This run uses the ASAP7 PDK with modified .lib files. The gates' delay, capacitance and power values were changed, so the results differ from those of the original ASAP7. The other PDK files (.lef, .gds, wire RC) are unchanged.

<file path="src/rtl/float_pkg.sv">
// Shared IEEE-754 single-precision types and helpers for the float<->fixed converters.
// Holds field widths, the unpacked layout and the operand classification.
// Used by float2fixed_pipe, float2fixed_align and fixed2float.
package float_pkg;

    localparam int F32_EXP_BIAS = 127;
    localparam int F32_MANT_W   = 23;
    localparam int F32_EXP_W    = 8;

    typedef struct packed {
        logic                  sign;
        logic [F32_EXP_W-1:0]  exp;
        logic [F32_MANT_W-1:0] mant;
    } f32_t;

    typedef enum logic [1:0] {
        ZERO,
        NORMAL,
        INF,
        NAN
    } f32_class_t;

    // Zero and denormals both map to ZERO: denormals are far below any
    // representable fixed-point step, so they are flushed.
    function automatic f32_class_t f32_classify(input logic [F32_EXP_W-1:0]  exp,
                                                input logic [F32_MANT_W-1:0] mant);
        f32_class_t cls;
        if (exp == '0) begin
            cls = ZERO;
        end else if (exp == '1) begin
            cls = (mant == '0) ? INF : NAN;
        end else begin
            cls = NORMAL;
        end
        return cls;
    endfunction

endpackage

</file>
<file path="src/rtl/float2fixed_align.sv">
// Aligns a normal float mantissa to the fixed-point grid (magnitude, guard, sticky, overflow).
// Latency: purely combinational, no registers.
// Backpressure: none; the caller registers the outputs under its own enable.
module float2fixed_align
    import float_pkg::*;
#(
    parameter int FRAC_BITS = 16
) (
    input  f32_class_t  cls,
    input  logic [7:0]  exp,
    input  logic [23:0] mant,
    output logic [31:0] mag,
    output logic        guard,
    output logic        sticky,
    output logic        ovf
);

    // Binary point of the result relative to the mantissa LSB:
    // shift = exp - bias - mantissa width + FRAC_BITS.
    localparam logic signed [9:0] SHIFT_OFS = 10'(FRAC_BITS - F32_EXP_BIAS - F32_MANT_W);

    logic signed [9:0] shift;
    logic [9:0]        rshift;
    logic [49:0]       wide;

    // Left shift for large exponents, right shift with guard/sticky capture otherwise.
    always_comb begin
        shift  = $signed({2'b00, exp}) + SHIFT_OFS;
        rshift = -shift;
        wide   = '0;
        mag    = '0;
        guard  = 1'b0;
        sticky = 1'b0;
        ovf    = 1'b0;
        if (cls == NORMAL) begin
            if (shift >= 10'sd0) begin
                // A 24-bit mantissa shifted by up to 8 still fits in 32 bits,
                // so beyond 8 the integer part is certainly lost.
                if (shift > 10'sd8) begin
                    ovf = 1'b1;
                end else begin
                    mag = {8'b0, mant} << shift[3:0];
                end
            end else if (rshift >= 10'd26) begin
                // Everything including the guard position is shifted out.
                sticky = 1'b1;
            end else begin
                wide   = {mant, 26'b0} >> rshift[4:0];
                mag    = {8'b0, wide[49:26]};
                guard  = wide[25];
                sticky = |wide[24:0];
            end
        end
    end

endmodule

</file>
<file path="src/rtl/float2fixed_pipe.sv">
// Converts IEEE-754 single to saturating signed Q(31-FRAC_BITS).FRAC_BITS fixed point.
// Latency: 3 register stages (unpack, align, round/saturate); 1 word per cycle.
// Backpressure: each stage loads when empty or when the next stage advances; s_ready = stage-1 enable.
module float2fixed_pipe
    import float_pkg::*;
#(
    parameter int FRAC_BITS = 16,
    parameter int CNT_W     = 16
) (
    input  logic             aclk,
    input  logic             aresetn,
    input  logic             s_valid,
    output logic             s_ready,
    input  logic [31:0]      s_data,
    output logic             m_valid,
    input  logic             m_ready,
    output logic [31:0]      m_data,
    output logic             m_ovf,
    output logic             m_inv,
    output logic [CNT_W-1:0] sat_cnt,
    input  logic             cnt_clr
);

    localparam logic [31:0] SAT_POS = 32'h7FFF_FFFF;
    localparam logic [31:0] SAT_NEG = 32'h8000_0000;

    f32_t       in_f;
    f32_class_t in_cls;

    logic en1, en2, en3;

    // Stage 1: unpacked operand
    logic        v1;
    logic        s1_sign;
    logic [7:0]  s1_exp;
    logic [23:0] s1_mant;
    f32_class_t  s1_cls;

    // Stage 2: aligned magnitude
    logic        v2;
    logic        s2_sign;
    f32_class_t  s2_cls;
    logic [31:0] s2_mag;
    logic        s2_guard;
    logic        s2_ovf;

    // Align outputs
    logic [31:0] al_mag;
    logic        al_guard;
    logic        al_ovf;
    logic        al_sticky_unused;

    // Stage 3 combinational result
    logic [32:0] rounded;
    logic [31:0] nxt_data;
    logic        nxt_ovf;
    logic        nxt_inv;

    assign in_f   = f32_t'(s_data);
    assign in_cls = f32_classify(in_f.exp, in_f.mant);

    // Enable chain runs back from the output; s_ready never depends on s_valid.
    assign en3     = !m_valid || m_ready;
    assign en2     = !v2 || en3;
    assign en1     = !v1 || en2;
    assign s_ready = aresetn && en1;

    // Stage 1: register sign, exponent and mantissa with the hidden bit restored.
    always_ff @(posedge aclk or negedge aresetn) begin
        if (!aresetn) begin
            v1      <= 1'b0;
            s1_sign <= 1'b0;
            s1_exp  <= '0;
            s1_mant <= '0;
            s1_cls  <= ZERO;
        end else if (en1) begin
            v1 <= s_valid;
            if (s_valid) begin
                s1_sign <= in_f.sign;
                s1_exp  <= in_f.exp;
                s1_mant <= {1'b1, in_f.mant};
                s1_cls  <= in_cls;
            end
        end
    end

    // Ties-away rounding only needs the guard bit; sticky is left for other modes.
    float2fixed_align #(
        .FRAC_BITS (FRAC_BITS)
    ) u_align (
        .cls    (s1_cls),
        .exp    (s1_exp),
        .mant   (s1_mant),
        .mag    (al_mag),
        .guard  (al_guard),
        .sticky (al_sticky_unused),
        .ovf    (al_ovf)
    );

    // Stage 2: register the aligned magnitude and left-shift overflow.
    always_ff @(posedge aclk or negedge aresetn) begin
        if (!aresetn) begin
            v2       <= 1'b0;
            s2_sign  <= 1'b0;
            s2_cls   <= ZERO;
            s2_mag   <= '0;
            s2_guard <= 1'b0;
            s2_ovf   <= 1'b0;
        end else if (en2) begin
            v2 <= v1;
            if (v1) begin
                s2_sign  <= s1_sign;
                s2_cls   <= s1_cls;
                s2_mag   <= al_mag;
                s2_guard <= al_guard;
                s2_ovf   <= al_ovf;
            end
        end
    end

    // Stage 3 logic: round half away from zero, saturate asymmetrically, apply sign.
    always_comb begin
        rounded  = {1'b0, s2_mag} + {32'b0, s2_guard};
        nxt_data = '0;
        nxt_ovf  = 1'b0;
        nxt_inv  = 1'b0;
        case (s2_cls)
            NAN: begin
                nxt_inv = 1'b1;
            end
            INF: begin
                nxt_ovf  = 1'b1;
                nxt_data = s2_sign ? SAT_NEG : SAT_POS;
            end
            NORMAL: begin
                // Negative side reaches one step further: -2^31 is representable.
                if (s2_ovf || (s2_sign ? (rounded > 33'h0_8000_0000)
                                       : (rounded > 33'h0_7FFF_FFFF))) begin
                    nxt_ovf  = 1'b1;
                    nxt_data = s2_sign ? SAT_NEG : SAT_POS;
                end else begin
                    nxt_data = s2_sign ? -rounded[31:0] : rounded[31:0];
                end
            end
            default: begin
                nxt_data = '0;
            end
        endcase
    end

    // Stage 3: output register, held while the consumer stalls.
    always_ff @(posedge aclk or negedge aresetn) begin
        if (!aresetn) begin
            m_valid <= 1'b0;
            m_data  <= '0;
            m_ovf   <= 1'b0;
            m_inv   <= 1'b0;
        end else if (en3) begin
            m_valid <= v2;
            if (v2) begin
                m_data <= nxt_data;
                m_ovf  <= nxt_ovf;
                m_inv  <= nxt_inv;
            end
        end
    end

    // Saturation event counter: clear wins, otherwise count flagged transfers up to all-ones.
    always_ff @(posedge aclk or negedge aresetn) begin
        if (!aresetn) begin
            sat_cnt <= '0;
        end else if (cnt_clr) begin
            sat_cnt <= '0;
        end else if (m_valid && m_ready && (m_ovf || m_inv) && (sat_cnt != '1)) begin
            sat_cnt <= sat_cnt + CNT_W'(1);
        end
    end

endmodule

</file>
<file path="config.mk">
export PLATFORM = asap7
export DESIGN_NAME = float2fixed_pipe
export DESIGN_NICKNAME = d
export VERILOG_FILES = /design/src/rtl/float_pkg.sv /design/src/rtl/float2fixed_align.sv /design/src/rtl/float2fixed_pipe.sv
export SDC_FILE = /design/constraint.sdc
export NUM_CORES = 1
export LEC_CHECK = 0
export BUFFER_PORTS_ARGS = -buffer_cell BUFx2_ASAP7_75t_R
export CORE_MARGIN = 1
export CORE_UTILIZATION = 52
export CORNER = TC
export DETAILED_ROUTE_END_ITERATION = 6
export HOLD_SLACK_MARGIN = 6.0
export PLACE_DENSITY = 0.75
export SYNTH_ARGS = -nofsm -noshare
export SYNTH_HDL_FRONTEND = slang
export SYNTH_SLANG_ARGS = --single-unit
export TC_NLDM_LIB_FILES = /design/modified/asap7sc7p5t_AO_RVT_TT_nldm_211120.lib /design/modified/asap7sc7p5t_INVBUF_RVT_TT_nldm_220122.lib /design/modified/asap7sc7p5t_OA_RVT_TT_nldm_211120.lib /design/modified/asap7sc7p5t_SIMPLE_RVT_TT_nldm_211120.lib /design/modified/asap7sc7p5t_SEQ_RVT_TT_nldm_220123.lib
</file>
<file path="constraint.sdc">
# times in ps, capacitances in fF
create_clock -name aclk -period 719 [get_ports aclk]
set_input_delay 107.85 -clock aclk [delete_from_list [all_inputs] [get_ports aclk]]
set_output_delay 107.85 -clock aclk [all_outputs]
set_load 2 [all_outputs]
</file>
<file path="asap7_excerpts/config.mk">
# From asap7/config.mk (excerpt)
# The design's config.mk overrides what is set with ?=.
export DONT_USE_CELLS          = *x1p*_ASAP7* *xp*_ASAP7*
export DONT_USE_CELLS          += SDF* ICG*
export PLACE_DENSITY ?= 0.60
export MIN_ROUTING_LAYER       ?= M2
export MIN_CLK_ROUTING_LAYER   ?= M4
export MAX_ROUTING_LAYER       ?= M7
</file>
<file path="asap7_excerpts/tech.lef">
# From asap7/lef/asap7_tech_1x_201209.lef (excerpt)
LAYER M1
  TYPE ROUTING ;
  DIRECTION VERTICAL ;
  PITCH 0.036 ;
  WIDTH 0.018 ;
END M1
LAYER M2
  TYPE ROUTING ;
  DIRECTION HORIZONTAL ;
  WIDTH 0.018 ;
  PITCH 0.045 0.036 ;
END M2
LAYER M3
  TYPE ROUTING ;
  DIRECTION VERTICAL ;
  PITCH 0.036 ;
  WIDTH 0.018 ;
END M3
LAYER M4
  TYPE ROUTING ;
  DIRECTION HORIZONTAL ;
  PITCH 0.048 ;
  WIDTH 0.024 ;
END M4
LAYER M5
  TYPE ROUTING ;
  DIRECTION VERTICAL ;
  PITCH 0.048 ;
  WIDTH 0.024 ;
END M5
LAYER M6
  TYPE ROUTING ;
  DIRECTION HORIZONTAL ;
  PITCH 0.064 ;
  WIDTH 0.032 ;
END M6
LAYER M7
  TYPE ROUTING ;
  DIRECTION VERTICAL ;
  PITCH 0.064 ;
  WIDTH 0.032 ;
  TYPE ROUTING ;
  DIRECTION VERTICAL ;
END M7
# From asap7/lef/asap7sc7p5t_28_R_1x_220121a.lef (excerpt)
SITE asap7sc7p5t
  CLASS CORE ;
  SIZE 0.054 BY 0.270 ;
END asap7sc7p5t
</file>
<file path="asap7_excerpts/setRC.tcl">
# From asap7/setRC.tcl (excerpt)
# Resistance in kohm and capacitance in fF, per um of wire. Final timing uses extracted values instead.
set_layer_rc -layer M2 -resistance 4.62311E-02 -capacitance 1.84542E-01
set_layer_rc -layer M3 -resistance 3.63251E-02 -capacitance 1.53955E-01
set_layer_rc -layer M4 -resistance 2.03083E-02 -capacitance 1.89434E-01
set_layer_rc -layer M5 -resistance 1.93005E-02 -capacitance 1.71593E-01
set_layer_rc -layer M6 -resistance 1.18619E-02 -capacitance 1.76146E-01
set_layer_rc -layer M7 -resistance 1.25311E-02 -capacitance 1.47030E-01
set_wire_rc -signal -resistance 3.23151E-02 -capacitance 1.73323E-01
set_wire_rc -clock -resistance 5.13971E-02 -capacitance 1.44549E-01
</file>
<file path="asap7_excerpts/modified/cells.lib">
/* Modified .lib (not the original ASAP7 values) */
/* Excerpt of the modified library that the flow read. Cells: for some kinds of gate, the type with
   the most instances after synthesis of run 1. Some cells of the worst setup path after layout of
   run 1 are included. Some of that path's arcs have their delay table, with only the index points
   near the path's slews and loads. Of an arc's conditions, only those that set its delay on the
   path are kept. Further tables are examples, with their first few index points only. All files
   have the units and conditions of the first. Other cells, attributes and tables are omitted. */
/* /design/modified/asap7sc7p5t_AO_RVT_TT_nldm_211120.lib (modified) */
library (asap7sc7p5t_AO_RVT_TT_nldm_211120) {
  delay_model : table_lookup;
  capacitive_load_unit (1,ff);
  leakage_power_unit : "1pW";
  time_unit : "1ps";
  voltage_unit : "1V";
  input_threshold_pct_fall : 50;
  input_threshold_pct_rise : 50;
  nom_voltage : 0.7;
  output_threshold_pct_fall : 50;
  output_threshold_pct_rise : 50;
  slew_lower_threshold_pct_fall : 10;
  slew_lower_threshold_pct_rise : 10;
  slew_upper_threshold_pct_fall : 90;
  slew_upper_threshold_pct_rise : 90;
  lu_table_template (delay_template_7x7_x1) {
    variable_1 : input_net_transition;
    variable_2 : total_output_net_capacitance;
  }
  power_lut_template (power_template_7x7_x1) {
    variable_1 : input_transition_time;
    variable_2 : total_output_net_capacitance;
  }
  cell (AO21x1_ASAP7_75t_R) {
    area : 0.08748;
    leakage_power () {
      value : 54.5999;
    }
    pin (Y) {
      direction : output;
      function : "(A1 * A2) + (B)";
      internal_power () {
        related_pin : "B";
        when : "(!A1 * !A2)";
        rise_power (power_template_7x7_x1) {
          index_1 ("5, 10");
          index_2 ("0.72, 1.44");
          values ( \
            "0.057611, 0.0599218", \
            "0.0552398, 0.0574201" \
          );
        }
      }
    }
    pin (A1) {
      direction : input;
      capacitance : 0.711712;
      rise_capacitance : 0.711712;
      fall_capacitance : 0.700773;
    }
    pin (A2) {
      direction : input;
      capacitance : 0.729626;
      rise_capacitance : 0.729626;
      fall_capacitance : 0.729101;
    }
    pin (B) {
      direction : input;
      capacitance : 0.730543;
      rise_capacitance : 0.722573;
      fall_capacitance : 0.730543;
    }
  }
  cell (AO221x1_ASAP7_75t_R) {
    area : 0.1458;
    pin (Y) {
      direction : output;
      function : "(A1 * A2) + (B1 * B2) + (C)";
      timing () {
        related_pin : "B1";
        timing_sense : positive_unate;
        timing_type : combinational;
        when : "(A1 * !A2 * B2 * !C)";
        cell_rise (delay_template_7x7_x1) {
          index_1 ("40, 80");
          index_2 ("0.72, 1.44");
          values ( \
            "54.2622, 60.4614", \
            "66.6753, 73.0621" \
          );
        }
      }
    }
    pin (A1) {
      direction : input;
      capacitance : 0.604045;
      rise_capacitance : 0.595099;
      fall_capacitance : 0.604045;
    }
    pin (A2) {
      direction : input;
      capacitance : 0.560136;
      rise_capacitance : 0.557302;
      fall_capacitance : 0.560136;
    }
    pin (B1) {
      direction : input;
      capacitance : 0.66283;
      rise_capacitance : 0.662586;
      fall_capacitance : 0.66283;
    }
    pin (B2) {
      direction : input;
      capacitance : 0.620741;
      rise_capacitance : 0.620741;
      fall_capacitance : 0.613638;
    }
    pin (C) {
      direction : input;
      capacitance : 0.616522;
      rise_capacitance : 0.608323;
      fall_capacitance : 0.616522;
    }
  }
  cell (AOI21x1_ASAP7_75t_R) {
    area : 0.11664;
    pin (Y) {
      direction : output;
      function : "(!A1 * !B) + (!A2 * !B)";
      timing () {
        related_pin : "A2";
        timing_sense : negative_unate;
        timing_type : combinational;
        cell_rise (delay_template_7x7_x1) {
          index_1 ("20, 40, 80");
          index_2 ("0.72, 1.44, 2.88");
          values ( \
            "23.0096, 27.9866, 37.192", \
            "28.8125, 34.8104, 45.3772", \
            "37.0372, 44.5256, 57.7776" \
          );
        }
      }
    }
    pin (A1) {
      direction : input;
      capacitance : 1.42403;
      rise_capacitance : 1.4065;
      fall_capacitance : 1.42403;
    }
    pin (A2) {
      direction : input;
      capacitance : 1.23301;
      rise_capacitance : 1.23301;
      fall_capacitance : 1.23196;
    }
    pin (B) {
      direction : input;
      capacitance : 1.45199;
      rise_capacitance : 1.45199;
      fall_capacitance : 1.44947;
    }
  }
}
/* /design/modified/asap7sc7p5t_INVBUF_RVT_TT_nldm_220122.lib (modified) */
library (asap7sc7p5t_INVBUF_RVT_TT_nldm_211120) {
  lu_table_template (delay_template_7x7_x1) {
    variable_1 : input_net_transition;
    variable_2 : total_output_net_capacitance;
  }
  cell (BUFx10_ASAP7_75t_R) {
    area : 0.20412;
    pin (Y) {
      direction : output;
      function : "A";
      timing () {
        related_pin : "A";
        timing_sense : positive_unate;
        timing_type : combinational;
        cell_rise (delay_template_7x7_x1) {
          index_1 ("40, 80");
          index_2 ("11.52, 23.04, 46.08");
          values ( \
            "59.1682, 68.3569, 85.4092", \
            "74.4373, 83.9603, 101.051" \
          );
        }
      }
    }
    pin (A) {
      direction : input;
      capacitance : 1.1828;
      rise_capacitance : 1.1828;
      fall_capacitance : 1.1826;
    }
  }
  cell (BUFx2_ASAP7_75t_R) {
    area : 0.0729;
    leakage_power () {
      value : 109.141;
    }
    pin (Y) {
      direction : output;
      function : "A";
    }
    pin (A) {
      direction : input;
      capacitance : 0.523593;
      rise_capacitance : 0.523593;
      fall_capacitance : 0.523545;
    }
  }
  cell (INVx1_ASAP7_75t_R) {
    area : 0.04374;
    leakage_power () {
      value : 28.6489;
    }
    pin (Y) {
      direction : output;
      function : "!A";
      timing () {
        related_pin : "A";
        timing_sense : negative_unate;
        timing_type : combinational;
        cell_rise (delay_template_7x7_x1) {
          index_1 ("5, 10, 20");
          index_2 ("0.72, 1.44, 2.88");
          values ( \
            "7.59787, 10.8254, 17.1331", \
            "9.5693, 12.7775, 19.0442", \
            "12.7525, 16.7955, 23.2811" \
          );
        }
      }
    }
    pin (A) {
      direction : input;
      capacitance : 0.576533;
      rise_capacitance : 0.576533;
      fall_capacitance : 0.576272;
    }
  }
}
/* /design/modified/asap7sc7p5t_OA_RVT_TT_nldm_211120.lib (modified) */
library (asap7sc7p5t_OA_RVT_TT_nldm_211120) {
  lu_table_template (delay_template_7x7_x1) {
    variable_1 : input_net_transition;
    variable_2 : total_output_net_capacitance;
  }
  power_lut_template (power_template_7x7_x1) {
    variable_1 : input_transition_time;
    variable_2 : total_output_net_capacitance;
  }
  cell (OA21x2_ASAP7_75t_R) {
    area : 0.10206;
    leakage_power () {
      value : 85.3546;
    }
    pin (Y) {
      direction : output;
      function : "(A1 * B) + (A2 * B)";
      internal_power () {
        related_pin : "B";
        when : "(!A1 * A2)";
        rise_power (power_template_7x7_x1) {
          index_1 ("5, 10");
          index_2 ("1.44, 2.88");
          values ( \
            "0.164767, 0.172729", \
            "0.161254, 0.168976" \
          );
        }
      }
    }
    pin (A1) {
      direction : input;
      capacitance : 0.715542;
      rise_capacitance : 0.705817;
      fall_capacitance : 0.715542;
    }
    pin (A2) {
      direction : input;
      capacitance : 0.754509;
      rise_capacitance : 0.753262;
      fall_capacitance : 0.754509;
    }
    pin (B) {
      direction : input;
      capacitance : 0.738724;
      rise_capacitance : 0.738724;
      fall_capacitance : 0.728993;
    }
  }
  cell (OA22x2_ASAP7_75t_R) {
    area : 0.1458;
    pin (Y) {
      direction : output;
      function : "(A1 * B1) + (A1 * B2) + (A2 * B1) + (A2 * B2)";
      timing () {
        related_pin : "B2";
        timing_sense : positive_unate;
        timing_type : combinational;
        when : "(A1 * !A2 * !B1)";
        cell_rise (delay_template_7x7_x1) {
          index_1 ("20, 40, 80");
          index_2 ("1.44, 2.88");
          values ( \
            "34.9116, 39.9425", \
            "40.4449, 45.592", \
            "48.762, 54.0069" \
          );
        }
      }
    }
    pin (A1) {
      direction : input;
      capacitance : 0.705933;
      rise_capacitance : 0.697344;
      fall_capacitance : 0.705933;
    }
    pin (A2) {
      direction : input;
      capacitance : 0.755763;
      rise_capacitance : 0.755763;
      fall_capacitance : 0.755007;
    }
    pin (B1) {
      direction : input;
      capacitance : 0.645196;
      rise_capacitance : 0.645093;
      fall_capacitance : 0.645196;
    }
    pin (B2) {
      direction : input;
      capacitance : 0.71551;
      rise_capacitance : 0.71551;
      fall_capacitance : 0.706741;
    }
  }
}
/* /design/modified/asap7sc7p5t_SIMPLE_RVT_TT_nldm_211120.lib (modified) */
library (asap7sc7p5t_SIMPLE_RVT_TT_nldm_211120) {
  lu_table_template (delay_template_7x7_x1) {
    variable_1 : input_net_transition;
    variable_2 : total_output_net_capacitance;
  }
  cell (AND3x1_ASAP7_75t_R) {
    area : 0.08748;
    leakage_power () {
      value : 46.3496;
    }
    pin (Y) {
      direction : output;
      function : "(A * B * C)";
    }
    pin (A) {
      direction : input;
      capacitance : 0.62514;
      rise_capacitance : 0.624448;
      fall_capacitance : 0.62514;
    }
    pin (B) {
      direction : input;
      capacitance : 0.586196;
      rise_capacitance : 0.586196;
      fall_capacitance : 0.573567;
    }
    pin (C) {
      direction : input;
      capacitance : 0.585427;
      rise_capacitance : 0.585427;
      fall_capacitance : 0.571634;
    }
  }
  cell (AND3x2_ASAP7_75t_R) {
    area : 0.10206;
    pin (Y) {
      direction : output;
      function : "(A * B * C)";
      timing () {
        related_pin : "B";
        timing_sense : positive_unate;
        timing_type : combinational;
        cell_fall (delay_template_7x7_x1) {
          index_1 ("10, 20, 40");
          index_2 ("1.44, 2.88, 5.76");
          values ( \
            "21.1086, 24.2762, 30.006", \
            "25.122, 28.3843, 34.1264", \
            "31.9776, 35.3675, 41.1854" \
          );
        }
      }
    }
    pin (A) {
      direction : input;
      capacitance : 0.625885;
      rise_capacitance : 0.624516;
      fall_capacitance : 0.625885;
    }
    pin (B) {
      direction : input;
      capacitance : 0.583853;
      rise_capacitance : 0.583853;
      fall_capacitance : 0.571731;
    }
    pin (C) {
      direction : input;
      capacitance : 0.619161;
      rise_capacitance : 0.619161;
      fall_capacitance : 0.606178;
    }
  }
  cell (NAND2x1_ASAP7_75t_R) {
    area : 0.08748;
    leakage_power () {
      value : 54.7413;
    }
    pin (Y) {
      direction : output;
      function : "(!A) + (!B)";
      timing () {
        related_pin : "A";
        timing_sense : negative_unate;
        timing_type : combinational;
        cell_rise (delay_template_7x7_x1) {
          index_1 ("5, 10, 20");
          index_2 ("0.72, 1.44");
          values ( \
            "12.1412, 15.6093", \
            "14.1482, 17.7302", \
            "18.4283, 21.9428" \
          );
        }
      }
    }
    pin (A) {
      direction : input;
      capacitance : 1.16842;
      rise_capacitance : 1.16842;
      fall_capacitance : 1.12569;
    }
    pin (B) {
      direction : input;
      capacitance : 1.16859;
      rise_capacitance : 1.16683;
      fall_capacitance : 1.16859;
    }
  }
  cell (NOR2x1_ASAP7_75t_R) {
    area : 0.08748;
    leakage_power () {
      value : 68.9328;
    }
    pin (Y) {
      direction : output;
      function : "(!A * !B)";
      timing () {
        related_pin : "A";
        timing_sense : negative_unate;
        timing_type : combinational;
        cell_rise (delay_template_7x7_x1) {
          index_1 ("5, 10, 20");
          index_2 ("0.72, 1.44");
          values ( \
            "11.3953, 14.84", \
            "13.2414, 16.7134", \
            "16.1725, 20.0359" \
          );
        }
      }
    }
    pin (A) {
      direction : input;
      capacitance : 0.961306;
      rise_capacitance : 0.925193;
      fall_capacitance : 0.961306;
    }
    pin (B) {
      direction : input;
      capacitance : 0.976493;
      rise_capacitance : 0.976493;
      fall_capacitance : 0.974122;
    }
  }
  cell (OR3x1_ASAP7_75t_R) {
    area : 0.08748;
    leakage_power () {
      value : 55.3204;
    }
    pin (Y) {
      direction : output;
      function : "(A) + (B) + (C)";
    }
    pin (A) {
      direction : input;
      capacitance : 0.834028;
      rise_capacitance : 0.834028;
      fall_capacitance : 0.831071;
    }
    pin (B) {
      direction : input;
      capacitance : 0.779817;
      rise_capacitance : 0.763858;
      fall_capacitance : 0.779817;
    }
    pin (C) {
      direction : input;
      capacitance : 0.780221;
      rise_capacitance : 0.762772;
      fall_capacitance : 0.780221;
    }
  }
  cell (OR4x2_ASAP7_75t_R) {
    area : 0.11664;
    pin (Y) {
      direction : output;
      function : "(A) + (B) + (C) + (D)";
      timing () {
        related_pin : "D";
        timing_sense : positive_unate;
        timing_type : combinational;
        cell_fall (delay_template_7x7_x1) {
          index_1 ("20, 40, 80");
          index_2 ("2.88, 5.76, 11.52");
          values ( \
            "50.9264, 58.0532, 69.5593", \
            "54.1661, 61.2692, 72.8097", \
            "59.6196, 66.844, 78.372" \
          );
        }
      }
    }
    pin (A) {
      direction : input;
      capacitance : 0.837895;
      rise_capacitance : 0.837895;
      fall_capacitance : 0.836464;
    }
    pin (B) {
      direction : input;
      capacitance : 0.777724;
      rise_capacitance : 0.7612;
      fall_capacitance : 0.777724;
    }
    pin (C) {
      direction : input;
      capacitance : 0.773137;
      rise_capacitance : 0.757092;
      fall_capacitance : 0.773137;
    }
    pin (D) {
      direction : input;
      capacitance : 0.797691;
      rise_capacitance : 0.780343;
      fall_capacitance : 0.797691;
    }
  }
  cell (TIEHIx1_ASAP7_75t_R) {
    area : 0.04374;
    leakage_power () {
      value : 0.569941;
    }
    pin (H) {
      direction : output;
      function : "1";
    }
  }
  cell (XNOR2x2_ASAP7_75t_R) {
    area : 0.16038;
    leakage_power () {
      value : 120.634;
    }
    pin (Y) {
      direction : output;
      function : "(A * B) + (!A * !B)";
      timing () {
        related_pin : "A";
        timing_sense : positive_unate;
        timing_type : combinational;
        when : "B";
        cell_rise (delay_template_7x7_x1) {
          index_1 ("5, 10");
          index_2 ("1.44, 2.88");
          values ( \
            "23.6847, 27.6819", \
            "24.9335, 28.9302" \
          );
        }
      }
    }
    pin (A) {
      direction : input;
      capacitance : 1.38117;
      rise_capacitance : 1.37512;
      fall_capacitance : 1.38117;
    }
    pin (B) {
      direction : input;
      capacitance : 1.33529;
      rise_capacitance : 1.33529;
      fall_capacitance : 1.18679;
    }
  }
}
/* /design/modified/asap7sc7p5t_SEQ_RVT_TT_nldm_220123.lib (modified) */
library (asap7sc7p5t_SEQ_RVT_TT_nldm_220123) {
  lu_table_template (delay_template_7x7) {
    variable_1 : input_net_transition;
    variable_2 : total_output_net_capacitance;
  }
  power_lut_template (passive_power_template_7x1) {
    variable_1 : input_transition_time;
  }
  cell (DFFASRHQNx1_ASAP7_75t_R) {
    area : 0.37908;
    leakage_power () {
      value : 201.988;
    }
    pin (QN) {
      direction : output;
      function : "IQN";
      timing () {
        related_pin : "CLK";
        timing_sense : non_unate;
        timing_type : rising_edge;
        cell_fall (delay_template_7x7) {
          index_1 ("10, 20, 40, 80");
          index_2 ("1.44, 2.88, 5.76");
          values ( \
            "66.4423, 76.5294, 91.4357", \
            "70.1708, 80.2599, 95.1688", \
            "76.4589, 86.551, 101.464", \
            "85.5811, 95.6761, 110.594" \
          );
        }
      }
    }
    pin (CLK) {
      direction : input;
      capacitance : 0.509189;
      rise_capacitance : 0.509189;
      fall_capacitance : 0.507206;
      internal_power () {
        when : "(!D * !RESETN * !SETN * !QN)";
        rise_power (passive_power_template_7x1) {
          index_1 ("5, 10");
          values ( \
            "0.170889, 0.169029" \
          );
        }
      }
    }
    pin (D) {
      direction : input;
      capacitance : 0.617847;
      rise_capacitance : 0.617847;
      fall_capacitance : 0.614631;
    }
    pin (RESETN) {
      direction : input;
      capacitance : 0.813769;
      rise_capacitance : 0.813769;
      fall_capacitance : 0.811056;
    }
    pin (SETN) {
      direction : input;
      capacitance : 1.1874;
      rise_capacitance : 1.18496;
      fall_capacitance : 1.1874;
    }
    ff (IQN,IQNN) {
      clear : "!SETN";
      clocked_on : "CLK";
      next_state : "!D";
      preset : "!RESETN";
    }
  }
}
</file>
(results with the modified .lib)
# Word level (Yosys, flattened, before mapping)

Cells that the tools add are included.

Shift operators: 2
Add/subtract/negate cells: 5
$lt $le $gt $ge: 5
Eq/ne operators: 6
Reductions and logical operators: 18
Multiplexer cells: 23

Operator list:

| cell                    | number |
|---|---|
| $mux W32                | 6 |
| $pmux W32 S2            | 1 |
| $shr A50 B5 Y50         | 1 |
| $add A32 B1 Y33         | 1 |
| $gt A33 B31 Y1 const B  | 1 |
| $gt A33 B32 Y1 const B  | 1 |
| $mux W16                | 2 |
| $neg A32 Y32            | 1 |
| $shl A24 B4 Y32         | 1 |
| $mux W24                | 1 |
| $logic_not A23 Y1       | 1 |
| $add A16 B1 Y16 const B | 1 |
| $ne A16 B16 Y1 const B  | 1 |
| $add A9 B9 Y10 const B  | 1 |
| $ge A10 B1 Y1 const B   | 1 |
| $ge A10 B5 Y1 const B   | 1 |
| $gt A10 B5 Y1 const B   | 1 |
| $mux W1                 | 10 |
| $neg A10 Y10            | 1 |
| $eq A8 B8 Y1 const B    | 1 |
| $logic_not A8 Y1        | 1 |
| $reduce_and A2 Y1       | 3 |
| $logic_or A1 B1 Y1      | 5 |
| $eq A2 B1 Y1 const B    | 2 |
| other kinds (6)         | 13 |

Register bits: 125
Word-level logic and storage cells: 75
Output and inout port bits: 52

# Logic depth before layout (Yosys ltp)

Gate-level depths: netlist of run 1.

Depth after elaboration: 6
Gate-level depth with buffers: 13
Depth with buffers taken out: 9

# By module

A second synthesis of run 1 with hierarchy kept.

Cells, all modules: 1,320
Area, all modules: 161.853 µm²

By module, submodules not included:

| module            | cells each | instances | sequential area each (µm²) | area each (µm²) |
|---|---|---|---|---|
| float2fixed_pipe  | 815        | 1         | 47.385                     | 112.558 |
| float2fixed_align | 505        | 1         | 0.000                      | 49.295 |

# Worst setup path after synthesis of run 1

No wires, ideal clock.

Kind: register to register
From: reg s2_mag[1]
To: reg m_data[1]
Arrival time: 697.3 ps
Path buffers: 4
Setup time: 25.8 ps
Cell stages (with the launch flop): 14
Path slack: -4.1 ps
Path through: DFFASRHQNx1 BUFx3 OR4x2 OR5x1 BUFx6f OR3x1 BUFx4f OR4x1 XOR2x2 AND5x1 AO21x2 BUFx4f AO21x1 OA31x2

Longest elaborated chain between the ends: 6
Elaborated cells between the ends (all ways): 9
Classes of those cells: add/sub (2); order compare (2); mux (4); reduce/logical (1)

RTL lines:

| what                                             | line                                             | source |
|---|---|---|
| start: declaration                               | float2fixed_pipe.sv:43                           | `logic [31:0] s2_mag;` |
| start signal: assignment                         | float2fixed_pipe.sv:114                          | `s2_mag <= al_mag;` |
| $add A32 B1 Y33 (*)                              | float2fixed_pipe.sv:123                          | `rounded = {1'b0, s2_mag} + {32'b0, s2_guard};` |
| $gt A33 B31 Y1 or $gt A33 B32 Y1 (tied branches) | float2fixed_pipe.sv:138, float2fixed_pipe.sv:137 |  |
| $mux W1                                          | float2fixed_pipe.sv:137                          | `if (s2_ovf \|\| (s2_sign ? (rounded > 33'h0_8000_0000)` |
| $logic_or A1 B1 Y1                               | float2fixed_pipe.sv:137                          |  |
| $mux W32 (*)                                     | float2fixed_pipe.sv:137                          |  |
| $pmux W32 S2 (*)                                 | float2fixed_pipe.sv:127                          | `case (s2_cls)` |
| end signal: assignment                           | float2fixed_pipe.sv:161                          | `m_data <= nxt_data;` |
| end: declaration                                 | float2fixed_pipe.sv:17                           | `output logic [31:0] m_data,` |

Mark *: on every way between the ends. The rest lies on a longest branch, timed or not.
A chain may end at the register's enable or synchronous reset.

# Worst setup path after layout of run 1

From: reg s2_mag[2]
To: reg m_data[31]

The elaborated chain is that of the path after synthesis.

# The excerpt's cells in the synthesized netlist of run 1

Cells by type:

| cell                          | number | area of all instances (µm²) |
|---|---|---|
| AO21x1                        | 166    | 14.522 |
| INVx1                         | 130    | 5.686 |
| DFFASRHQNx1                   | 125    | 47.385 |
| BUFx2                         | 87     | 6.342 |
| AND3x1                        | 80     | 6.998 |
| OA21x2                        | 74     | 7.552 |
| NOR2x1                        | 72     | 6.299 |
| NAND2x1                       | 67     | 5.861 |
| OR3x1                         | 57     | 4.986 |
| AOI21x1                       | 29     | 3.383 |
| XNOR2x2                       | 22     | 3.528 |
| OA22x2                        | 22     | 3.208 |
| AO221x1                       | 14     | 2.041 |
| OR4x2                         | 1      | 0.117 |
| AND3x2                        | 1      | 0.102 |
| TIEHIx1                       | 1      | 0.044 |
| types not in the excerpt (26) | 323    | 37.427 |
| total                         | 1,271  | 155.481 |

# Worst setup path after layout of run 1, arc by arc

Loads are pin plus wire capacitance. Wire resistance can move a delay away from a plain table lookup.

Kind: register to register
Clock arrival at the launching flip-flop: 156.7 ps

Arc by arc:

| cell        | arc       | edge in and out | input wire delay (ps) | input slew (ps) | fanout | load (fF) | cell delay (ps) |
|---|---|---|---|---|---|---|---|
| DFFASRHQNx1 | CLK to QN | rise to fall    | 0.0                   | 30.1            | 3      | 2.76      | 82.5 |
| OR4x2       | D to Y    | fall to fall    | 0.1                   | 41.7            | 6      | 6.97      | 63.2 |
| OR5x2       | C to Y    | fall to fall    | 1.9                   | 37.6            | 10     | 10.55     | 79.0 |
| OA21x2      | A1 to Y   | fall to fall    | 2.1                   | 56.0            | 6      | 5.29      | 59.3 |
| AO32x1      | A3 to Y   | fall to fall    | 0.3                   | 35.4            | 2      | 1.24      | 65.8 |
| OA211x2     | C to Y    | fall to fall    | 0.2                   | 26.1            | 5      | 4.05      | 69.9 |
| AND3x2      | B to Y    | fall to fall    | 0.3                   | 34.2            | 5      | 5.46      | 38.3 |
| AOI21x1     | A2 to Y   | fall to rise    | 0.4                   | 26.1            | 1      | 1.31      | 29.1 |
| BUFx10      | A to Y    | rise to rise    | 0.1                   | 42.4            | 35     | 31.30     | 73.3 |
| AO221x1     | B1 to Y   | rise to rise    | 6.5                   | 67.3            | 1      | 0.81      | 63.5 |
| OA22x2      | B2 to Y   | rise to rise    | 0.1                   | 26.7            | 1      | 0.74      | 34.3 |

Arrival time: 826.9 ps
Data required time: 852.4 ps
Path slack: 25.5 ps

(results with the modified .lib)
==> flow_summary.ini, run 1 <==
[logic_synthesis]
ys_types = 42
async_flop_share = 1.000
synth.cell_area_um2 = 155.5
synth_area_leader_cell = DFFASRHQNx1
synthCells = 1271
post-synth-top-area-fraction = 0.3048
synth_simple_gate_area_share = 0.2559
synth_compound_gate_area_share = 0.3214
yosys-top-cells-area = DFFASRHQNx1, AO21x1, OA21x2, AND3x1, AND2x2
ys_seq_area_frac = 0.3048
post_synth.cell_area_avg_um2 = 0.1223
synth_flop_cell = DFFASRHQNx1
main_combinational_cell_family_by_area_after_synthesis = compound AO/OA/AOI/OAI gates
synth-seq-cells = 125
synth_adder_area_share = 0
yosysWarnings = 1
synth_xor_area_frac = 0.03095

[final_layout]
area_growth_syn_to_layout_pct = 13.22
nets = 1511
multi_input_comb_area_um2 = 94.78
instances_no_fill = 1613
sequential_cell_area_um2 = 47.39
num-fill-cells = 1624
layout-drive-gt1-share = 0.3436
finalInstanceArea_um2 = 176.0
antenna_cells = 0

[sta]
fin_crit_sh = 0.9645
final.setup_skew_ps = 9.734
clock.fmax_mhz = 1442
setup_repair_after_global_routing_missed_its_margin = no
setup-tns-final_ps = 0
layout_setup_ws_ps = 25.55
setup_viol_count_final = 0
hold_viol_final = 0
final_max_slew_viol_count = 0
period_minus_slack_ps = 693.5
max_slew.worst_pin.slew_ps = 248.8
worst_slew_margin_rel = 0.2224

[routing]
via_per_inst = 7.613
drt_first_pass_iters = 4
drt_drc = 0
wl_m2_um = 1280
wl_m4_um = 308
wl_m3_um = 1756
wirelength_um = 3414
drt_iter0_drc = 364
wl_per_cell_um = 2.117
antenna_violating_nets_post_route = 0
num_vias = 12280

[grt]
wire_length_of_the_first_global_routing_pass_um = 5386
globalRouteOverflowTotal = 0
via_count_of_the_first_global_routing_pass = 10850
grt_max_degree = 64
gr-usage-all-layers = 0.1113

[worst_setup_path]
worst_ep_arrival_time_ps = 827
critPathMaxFanout = 35
critical_path.cell_chain = OR4x2 -> OR5x2 -> OA21x2 -> AO32x1 -> OA211x2 -> AND3x2 -> AOI21x1 -> BUFx10 -> AO221x1 -> OA22x2
cp-start-kind = flip-flop
critical_path_max_stage_delay_ps = 83
worst_ep_required_time_ps = 852
cp_slowest_cell = DFFASRHQNx1
end_kind = flip-flop
worstSetupPathType = flip-flop to flip-flop

[place]
postPlaceCellArea_um2 = 167.2
place.detailed.instances = 1546
place.gp.congestion = 0.6407
numPortBuffers = 88
pre_cts_slack_ps = 14.85
detailedPlacementHpwl_um = 2616

[pwr]
power_density_nw_per_um2 = 4878
ir_drop_v = 0.001931
p_leak_nw = 74.39

[clock_tree]
clockBufferDepth = 2
cts_buffers = 17
clk_pin_slew_worst_paths_ps = 30
tritoncts_clock_tree = built
cts.sinks = 125
cts_root_buf = BUFx4
clkLatencyLatePin_ps = 159
cts.htree.levels = 4

[run]
maxCapViolCount = 0

[die]
placement_rows = 63
die_area_um2 = 372.1
floorplan.die.width_um = 19.29
core-area_um2 = 293.0
chip_height_um = 19.29
io_pins = 89
initial_core_util = 0.5306

[worst_hold_path]
hold_path.class = input port to flip-flop

[run_status]
status = finished, final reports clean
-- flip-flops by register name, summed over array words and instances (netlist names), 2 cells and up --
| name | flops |
|---|---|
| s1_mant | 24 |
| s2_cls | 2 |
| s1_exp | 8 |
| sat_cnt | 16 |
| m_data | 32 |
| s1_cls | 2 |
| s2_mag | 32 |
-- power by group --
group | leakage (nW) | internal, mW | switching (mW)
registers | 14.6 | 0.135 | 0.0295
logic | 54.6 | 0.194 | 0.284
clock network | 5.19 | 0.110 | 0.106
-- cell families (layout without fill, tap and decap cells) --
logic type,count (synthesis),in the layout
AND/OR/NAND/NOR,437,437
flip-flops,125,125
other,1,125
XOR/XNOR,30,30
buffers and inverters,231,323
AO/OA/AOI/OAI,447,447
-- synthesized netlist by cell type (all sizes together), types with 24 or more instances --
master,number
NAND2,67
OA21,74
BUF,101
AND3,81
OR2,28
OA211,56
OR3,57
NOR2,73
AND2,78
DFFASRHQN,125
OAI21,24
INV,130
AO21,168
AOI21,29
-- critical path, delay by kind of cell (launching register included) --
family          cells  cell delay [ps]
simple gates        3              180
compound gates      6              322
buf+inv             1               73
flops               1               83
-- layer usage --
layer,vias to the layer above,track usage,part of all wire
M7,-,0,0
M6,0,0,0
M5,0,0.02180,0.020
M4,82,0.02394,0.090
M3,710,0.2341,0.51
M2,6728,0.2610,0.37
M1,4760,-,-
-- cell type report --
class / instances / share of cell area
repair buffers: 161 / 0.07288
well taps: 126 / 0.02087
multi-input cells: 914 / 0.5384
tie cells: 125 / 0.03106
clock buffers: 18 / 0.01979
flip-flops and latches: 125 / 0.2692
inverters: 130 / 0.03230
clock inverters: 14 / 0.01549
-- layout by cell type (no fill, tap or decap), types with 22 or more instances in the layout --
cell / instances
OR2x2: 28
BUFx3: 31
OA211x2: 56
NOR2x1: 72
DFFASRHQNx1: 125
BUFx2: 122
OR3x1: 57
INVx1: 130
OA21x2: 74
OR4x1: 22
AOI21x1: 29
NAND2x1: 67
AO21x1: 164
TIEHIx1: 125
OA22x2: 22
XNOR2x2: 22
AND3x1: 80
AND2x2: 78
OAI21x1: 24
-- what timing repair did --
item / in CTS / in global routing
resized for setup: 0 / 2
hold buffers: 23 / 12
endpoints found under the hold margin: 50 / 12
setup buffers: 0 / 0
endpoints found under the setup margin: 0 / 5
-- through the flow --
stage	util	hold slack [ps]	power [mW]
6_report	0.6008	14.66	0.8587
3_3_place_gp	0.5706	73.51	0.6347
2_1_floorplan	-	69.89	0.5686
5_1_grt	0.6008	6.059	0.8914
3_5_place_dp	0.5706	74.36	0.6386
4_1_cts	0.5976	6.006	0.8560
-- worst paths after layout --
kind	from	to	slack (ps)	cells past startpoint
min	m_ready	m_valid	15	3
max	s2_mag[2]	m_data[31]	26	10
min reg2reg	s2_cls[0]	m_inv	67	2
max reg2reg	s2_mag[2]	m_data[31]	26	10
max in group asynchronous	aresetn	m_data[29]	581	3
min in group asynchronous	aresetn	m_data[9]	37	3
No activity file was read; power rests on OpenSTA's default activity.
==> run 2, diff against run 1 <==
SYNTH_HIERARCHICAL = 1   (was default)
SYNTH_MINIMUM_KEEP_SIZE = 0   (was default)
(results with the modified .lib)
==> run 2 against run 1 <==
Non-clock buffer count increased by 11. Highest routed layer unchanged. Sequential share of layout area decreased by 0.31 points. Synthesized cell count increased by 1.4%. Flip-flop and latch count unchanged. Combinational power increased by 7.3%. Fmax decreased by 0.70%.
==> flow_summary.ini, run 2 <==
[pwr]
p_leak_nw = 80.31
power_density_nw_per_um2 = 4940
ir_drop_v = 0.001869

[worst_setup_path]
crit-reg2reg-launch = s2_mag[6]
crit_buf_inv = 1
cp_top_family = compound AO/OA/AOI/OAI gates
end_kind = flip-flop
cp-start-kind = flip-flop
timing.reg2reg.worst_path_depth = 11
worst-r2r-setup-slack_ps = 21
terminus_of_the_critical_flop_to_flop_path = m_data[22]
worstSetupPathType = flip-flop to flip-flop
critical_path_max_stage_delay_ps = 98
crit_cells = 11
cp_slowest_cell = DFFASRHQNx1
worst_ep_required_time_ps = 844
worst_ep_arrival_time_ps = 823
critPathMaxFanout = 16
critical_path.cell_chain = OR4x1 -> OR3x1 -> OR3x1 -> AOI22x1 -> AO21x2 -> NOR3x2 -> AO21x2 -> BUFx3 -> AND2x4 -> AO32x1 -> AOI21x1

[sta]
final_max_slew_viol_count = 0
final.setup_skew_ps = 14.24
layout_setup_ws_ps = 20.66
clock.fmax_mhz = 1432
setup_viol_count_final = 0
fin_crit_sh = 0.9713
period_minus_slack_ps = 698.3
hold_viol_final = 0
max_slew.worst_pin.slew_ps = 209.1
worst_slew_margin_rel = 0.3467

[grt]
via_count_of_the_first_global_routing_pass = 10930
globalRouteOverflowTotal = 0
grt_max_degree = 55
wire_length_of_the_first_global_routing_pass_um = 5471
gr-usage-all-layers = 0.1090

[final_layout]
area_growth_syn_to_layout_pct = 12.34
nets = 1536
mostFrequentLayoutCell = AO21x1
layout-drive-gt1-share = 0.3664
largestRegisters = m_data (32), s2_mag (32), s1_mant (24)
commonest_cells_after_routing_fill_and_taps_aside = AO21x1, BUFx2, DFFASRHQNx1, TIEHIx1, INVx1
instances_no_fill = 1640
num-fill-cells = 1616
antenna_cells = 0

[clock_tree]
cts.htree.levels = 4
cts.sinks = 125
clkLatencyLatePin_ps = 160
clockBufferDepth = 2
cts_buffers = 17
clk_pin_slew_worst_paths_ps = 31
tritoncts_clock_tree = built
cts_root_buf = BUFx4

[die]
io_pins = 89
initial_core_util = 0.5276
placement_rows = 64
die_area_um2 = 378.7
core-area_um2 = 300.5
floorplan.die.width_um = 19.46
chip_height_um = 19.46

[routing]
drt_drc = 0
wl_m3_um = 1796
wirelength_um = 3436
drt_iter0_drc = 373
wl_per_cell_um = 2.095
num_vias = 12240
via_per_inst = 7.466
wl_m4_um = 304
drt_first_pass_iters = 4
antenna_violating_nets_post_route = 0
wl_m2_um = 1240

[worst_hold_path]
worst_hold_path.num_cells = 3
hold_path.class = input port to flip-flop
hold_end = s1_mant[14]
hp-start = s_data[14]

[place]
place.gp.congestion = 0.6365
place.detailed.instances = 1566
pre_cts_slack_ps = 29.44
numPortBuffers = 88
detailedPlacementHpwl_um = 2661

[run]
maxCapViolCount = 0

[logic_synthesis]
yosysWarnings = 33
synthCells = 1289
post_synth.cell_area_avg_um2 = 0.1230
synth.cell_area_um2 = 158.5

[run_status]
status = finished, final reports clean
-- run 2: layout make-up --
class | count | area (um2) | share of cell area
Clock buffer | 20 | 3.630 | 0.02039
Inverter | 128 | 5.657 | 0.03177
Clock inverter | 12 | 1.852 | 0.01040
Timing Repair Buffer | 172 | 13.91 | 0.07811
Multi-Input combinational cell | 930 | 96.45 | 0.5416
Sequential cell | 125 | 47.39 | 0.2661
Tap cell | 128 | 3.732 | 0.02096
Tie cell | 125 | 5.468 | 0.03070
-- run 2: worst register-to-register path, stage by stage (launching register included) --
cell and delay, ps:
DFFASRHQNx1 98, OR4x1 54, OR3x1 51, OR3x1 59, AOI22x1 59, AO21x2 63
NOR3x2 31, AO21x2 61, BUFx3 54, AND2x4 44, AO32x1 66, AOI21x1 29
-- run 2: worst max path at each step --
stage	start	to	slack, ps
after floorplan	s2_mag[1]	m_data[5]	12
after global placement	s2_mag[5]	m_data[22]	39
after detailed placement	s2_mag[5]	m_data[22]	29
after CTS	s2_mag[5]	m_data[22]	18
after global routing	s2_mag[6]	m_data[22]	-0.3
final	s2_mag[6]	m_data[22]	21
-- run 2: metrics by stage --
stage / hold WS (ps) / power, mW / cell area (um2) / TNS [ps] / utilization
2_1_floorplan: 66.66 / 0.5920 / 163.9 / 0 / -
3_3_place_gp: 70.00 / 0.6604 / 169.3 / 0 / 0.5635
3_5_place_dp: 69.87 / 0.6645 / 169.3 / 0 / 0.5635
4_1_cts: 6.850 / 0.8780 / 177.6 / 0 / 0.5911
5_1_grt: 16.87 / 0.9134 / 178.1 / -0.5571 / 0.5927
6_report: 23.54 / 0.8797 / 178.1 / 0 / 0.5927
-- run 2: what timing repair did --
action                                 in CTS  in global routing
setup endpoints to repair                   0                 16
endpoints found under the hold margin      72                  3
setup buffers                               0                  4
hold buffers                               37                  1
-- run 2: power breakdown --
group	internal, mW	switching (mW)	total [mW]
Sequential	0.129	0.0275	0.156
Clock	0.111	0.0992	0.210
Combinational	0.209	0.304	0.513
-- run 2: metal layers --
| metal | up-vias | track usage | share of wire |
|---|---|---|---|
| M5 | 0 | 0.02676 | 0.028 |
| M7 | - | 0 | 0 |
| M6 | 0 | 0 | 0 |
| M4 | 89 | 0.02326 | 0.088 |
| M3 | 737 | 0.2343 | 0.52 |
| M1 | 4800 | - | - |
| M2 | 6618 | 0.2430 | 0.36 |
==> run 3, diff against run 2 <==
CELL_PAD_IN_SITES_DETAIL_PLACEMENT = 1   (was default)
CELL_PAD_IN_SITES_GLOBAL_PLACEMENT = 1   (was default)
CORE_UTILIZATION = 44   (was 52)
MAX_ROUTING_LAYER = M5   (was default)
PLACE_DENSITY = default   (was 0.75)
PLACE_DENSITY_LB_ADDON = 0.1   (was default)
TNS_END_PERCENT = 1   (was default)
(results with the modified .lib)
==> run 3 against run 2 <==
Non-clock buffer count fell by 3. Die area rose by 16%. Highest routed layer unchanged. Fmax rose by 0.71%. Cell area fell by 0.22%. Worst hold slack got worse by 0.26 ps.
==> flow_summary.ini, run 3 (same netlist as run 2, synthesis figures left out) <==
[grt]
gr-usage-all-layers = 0.1437
globalRouteOverflowTotal = 0
wire_length_of_the_first_global_routing_pass_um = 6149
grt_max_degree = 49
via_count_of_the_first_global_routing_pass = 11520

[clock_tree]
cts.repair.resized = 0
clkLatencyLatePin_ps = 159
cts.htree.levels = 4
clk_pin_slew_worst_paths_ps = 30
cts.sinks = 125
cts_buffers = 17
clockBufferDepth = 2
tritoncts_clock_tree = built
cts_root_buf = BUFx4

[pwr]
power_density_nw_per_um2 = 4988
ir_drop_v = 0.001744
finalPower_uw = 886.3
p_leak_nw = 79.47

[sta]
fin_crit_sh = 0.9644
clock.fmax_mhz = 1442
period_minus_slack_ps = 693.4
setup_viol_count_final = 0
worst_slew_margin_rel = 0.1665
final_max_slew_viol_count = 0
final.setup_skew_ps = 9.443
hold_viol_final = 0
setup_repair_after_global_routing_missed_its_margin = no
max_slew.worst_pin.slew_ps = 266.7
setup-tns-final_ps = 0

[die]
core-area_um2 = 358.2
die_area_um2 = 440.2
floorplan.die.width_um = 20.98
placement_rows = 70
initial_core_util = 0.4425
chip_height_um = 20.98
io_pins = 89

[place]
place.gp.congestion = 0.6369
numPortBuffers = 88
detailedPlacementHpwl_um = 3084

[worst_setup_path]
crit_buf_inv = 1
end_kind = flip-flop
worstSetupPathType = flip-flop to flip-flop
terminus_of_the_critical_flop_to_flop_path = m_data[22]
cp_top_family = compound AO/OA/AOI/OAI gates
critPathMaxFanout = 16
worst_ep_arrival_time_ps = 824
crit-reg2reg-launch = s2_mag[10]
cp_slowest_cell = DFFASRHQNx1
critical_path_max_stage_delay_ps = 92
timing.reg2reg.worst_path_depth = 11
cp-start-kind = flip-flop
critical_path.cell_chain = OR4x1 -> OR3x1 -> OR3x1 -> AOI22x1 -> AO21x2 -> NOR3x2 -> AO21x2 -> BUFx3 -> AND2x4 -> AO32x1 -> AOI21x1
worst_ep_required_time_ps = 850
worst-r2r-setup-slack_ps = 26

[final_layout]
commonest_cells_after_routing_fill_and_taps_aside = AO21x1, BUFx2, DFFASRHQNx1, TIEHIx1, INVx1
sequential_cell_area_um2 = 47.39
largestRegisters = m_data (32), s2_mag (32), s1_mant (24)
final_util = 0.4960
mostFrequentLayoutCell = AO21x1
nets = 1533
antenna_cells = 0
num-fill-cells = 2560
layout-drive-gt1-share = 0.3651
multi_input_comb_area_um2 = 96.45
area_growth_syn_to_layout_pct = 12.09

[routing]
antenna_violating_nets_post_route = 0
via_per_inst = 7.456
wl_m3_um = 2155
num_vias = 12300
drt_iter0_drc = 340
wl_m2_um = 1550
drt_first_pass_iters = 4
wl_per_cell_um = 2.398
drt_drc = 0
wl_m4_um = 175
wirelength_um = 3954

[worst_hold_path]
hold_path.class = input port to asynchronous set/reset pin

[run_status]
status = finished, final reports clean

[run]
maxCapViolCount = 0
[run 3: stage by stage]
stage	hold slack (ps)	std cells	cell area [um2]	setup WS [ps]
5_1_grt	14.37	1649	177.7	8.579
3_3_place_gp	70.01	1576	169.3	26.04
3_5_place_dp	69.75	1576	169.3	19.54
4_1_cts	15.95	1647	177.5	13.48
2_1_floorplan	66.66	1413	163.9	11.74
6_report	23.27	1649	177.7	25.56
[run 3: power breakdown]
group	switching [mW]	internal, mW	total (mW)
clock	0.101	0.111	0.212
sequential	0.0283	0.129	0.157
combinational	0.310	0.208	0.517
[run 3: layout make-up]
cell class,instances,area share
Multi-Input combinational cell,930,0.5428
Sequential cell,125,0.2667
Timing Repair Buffer,169,0.07516
Inverter,128,0.03184
Tie cell,125,0.03077
Tap cell,140,0.02298
Clock buffer,20,0.02043
Clock inverter,12,0.009354
[run 3: worst max-delay path by stage]
stage | start | endpoint | cells past startpoint
final | s2_mag[10] | m_data[22] | 11
after global routing | s2_mag[10] | m_data[22] | 11
after CTS | s2_mag[10] | m_data[7] | 10
after detailed placement | s2_mag[10] | m_data[7] | 10
after global placement | s2_mag[10] | m_data[7] | 10
after floorplan | s2_mag[1] | m_data[5] | 15
[run 3: worst register-to-register path, stage by stage (launching register included)]
cell         delay [ps]
DFFASRHQNx1          92
OR4x1                57
OR3x1                53
OR3x1                58
AOI22x1              55
AO21x2               60
NOR3x2               30
AO21x2               60
BUFx3                55
AND2x4               43
AO32x1               69
AOI21x1              32
[run 3: what timing repair did]
action,4_1_cts,5_1_grt
setup buffers,0,2
hold buffers,39,0
endpoints found under the setup margin,0,16
hold endpoints to repair,85,0
[run 3: layer usage]
layer	up-vias	global-route usage	share of wire
M1	4794	-	-
M2	7015	0.2439	0.39
M3	410	0.2492	0.55
M4	76	0.01984	0.044
M5	0	0.01834	0.018
M6	0	-	0
M7	-	-	0
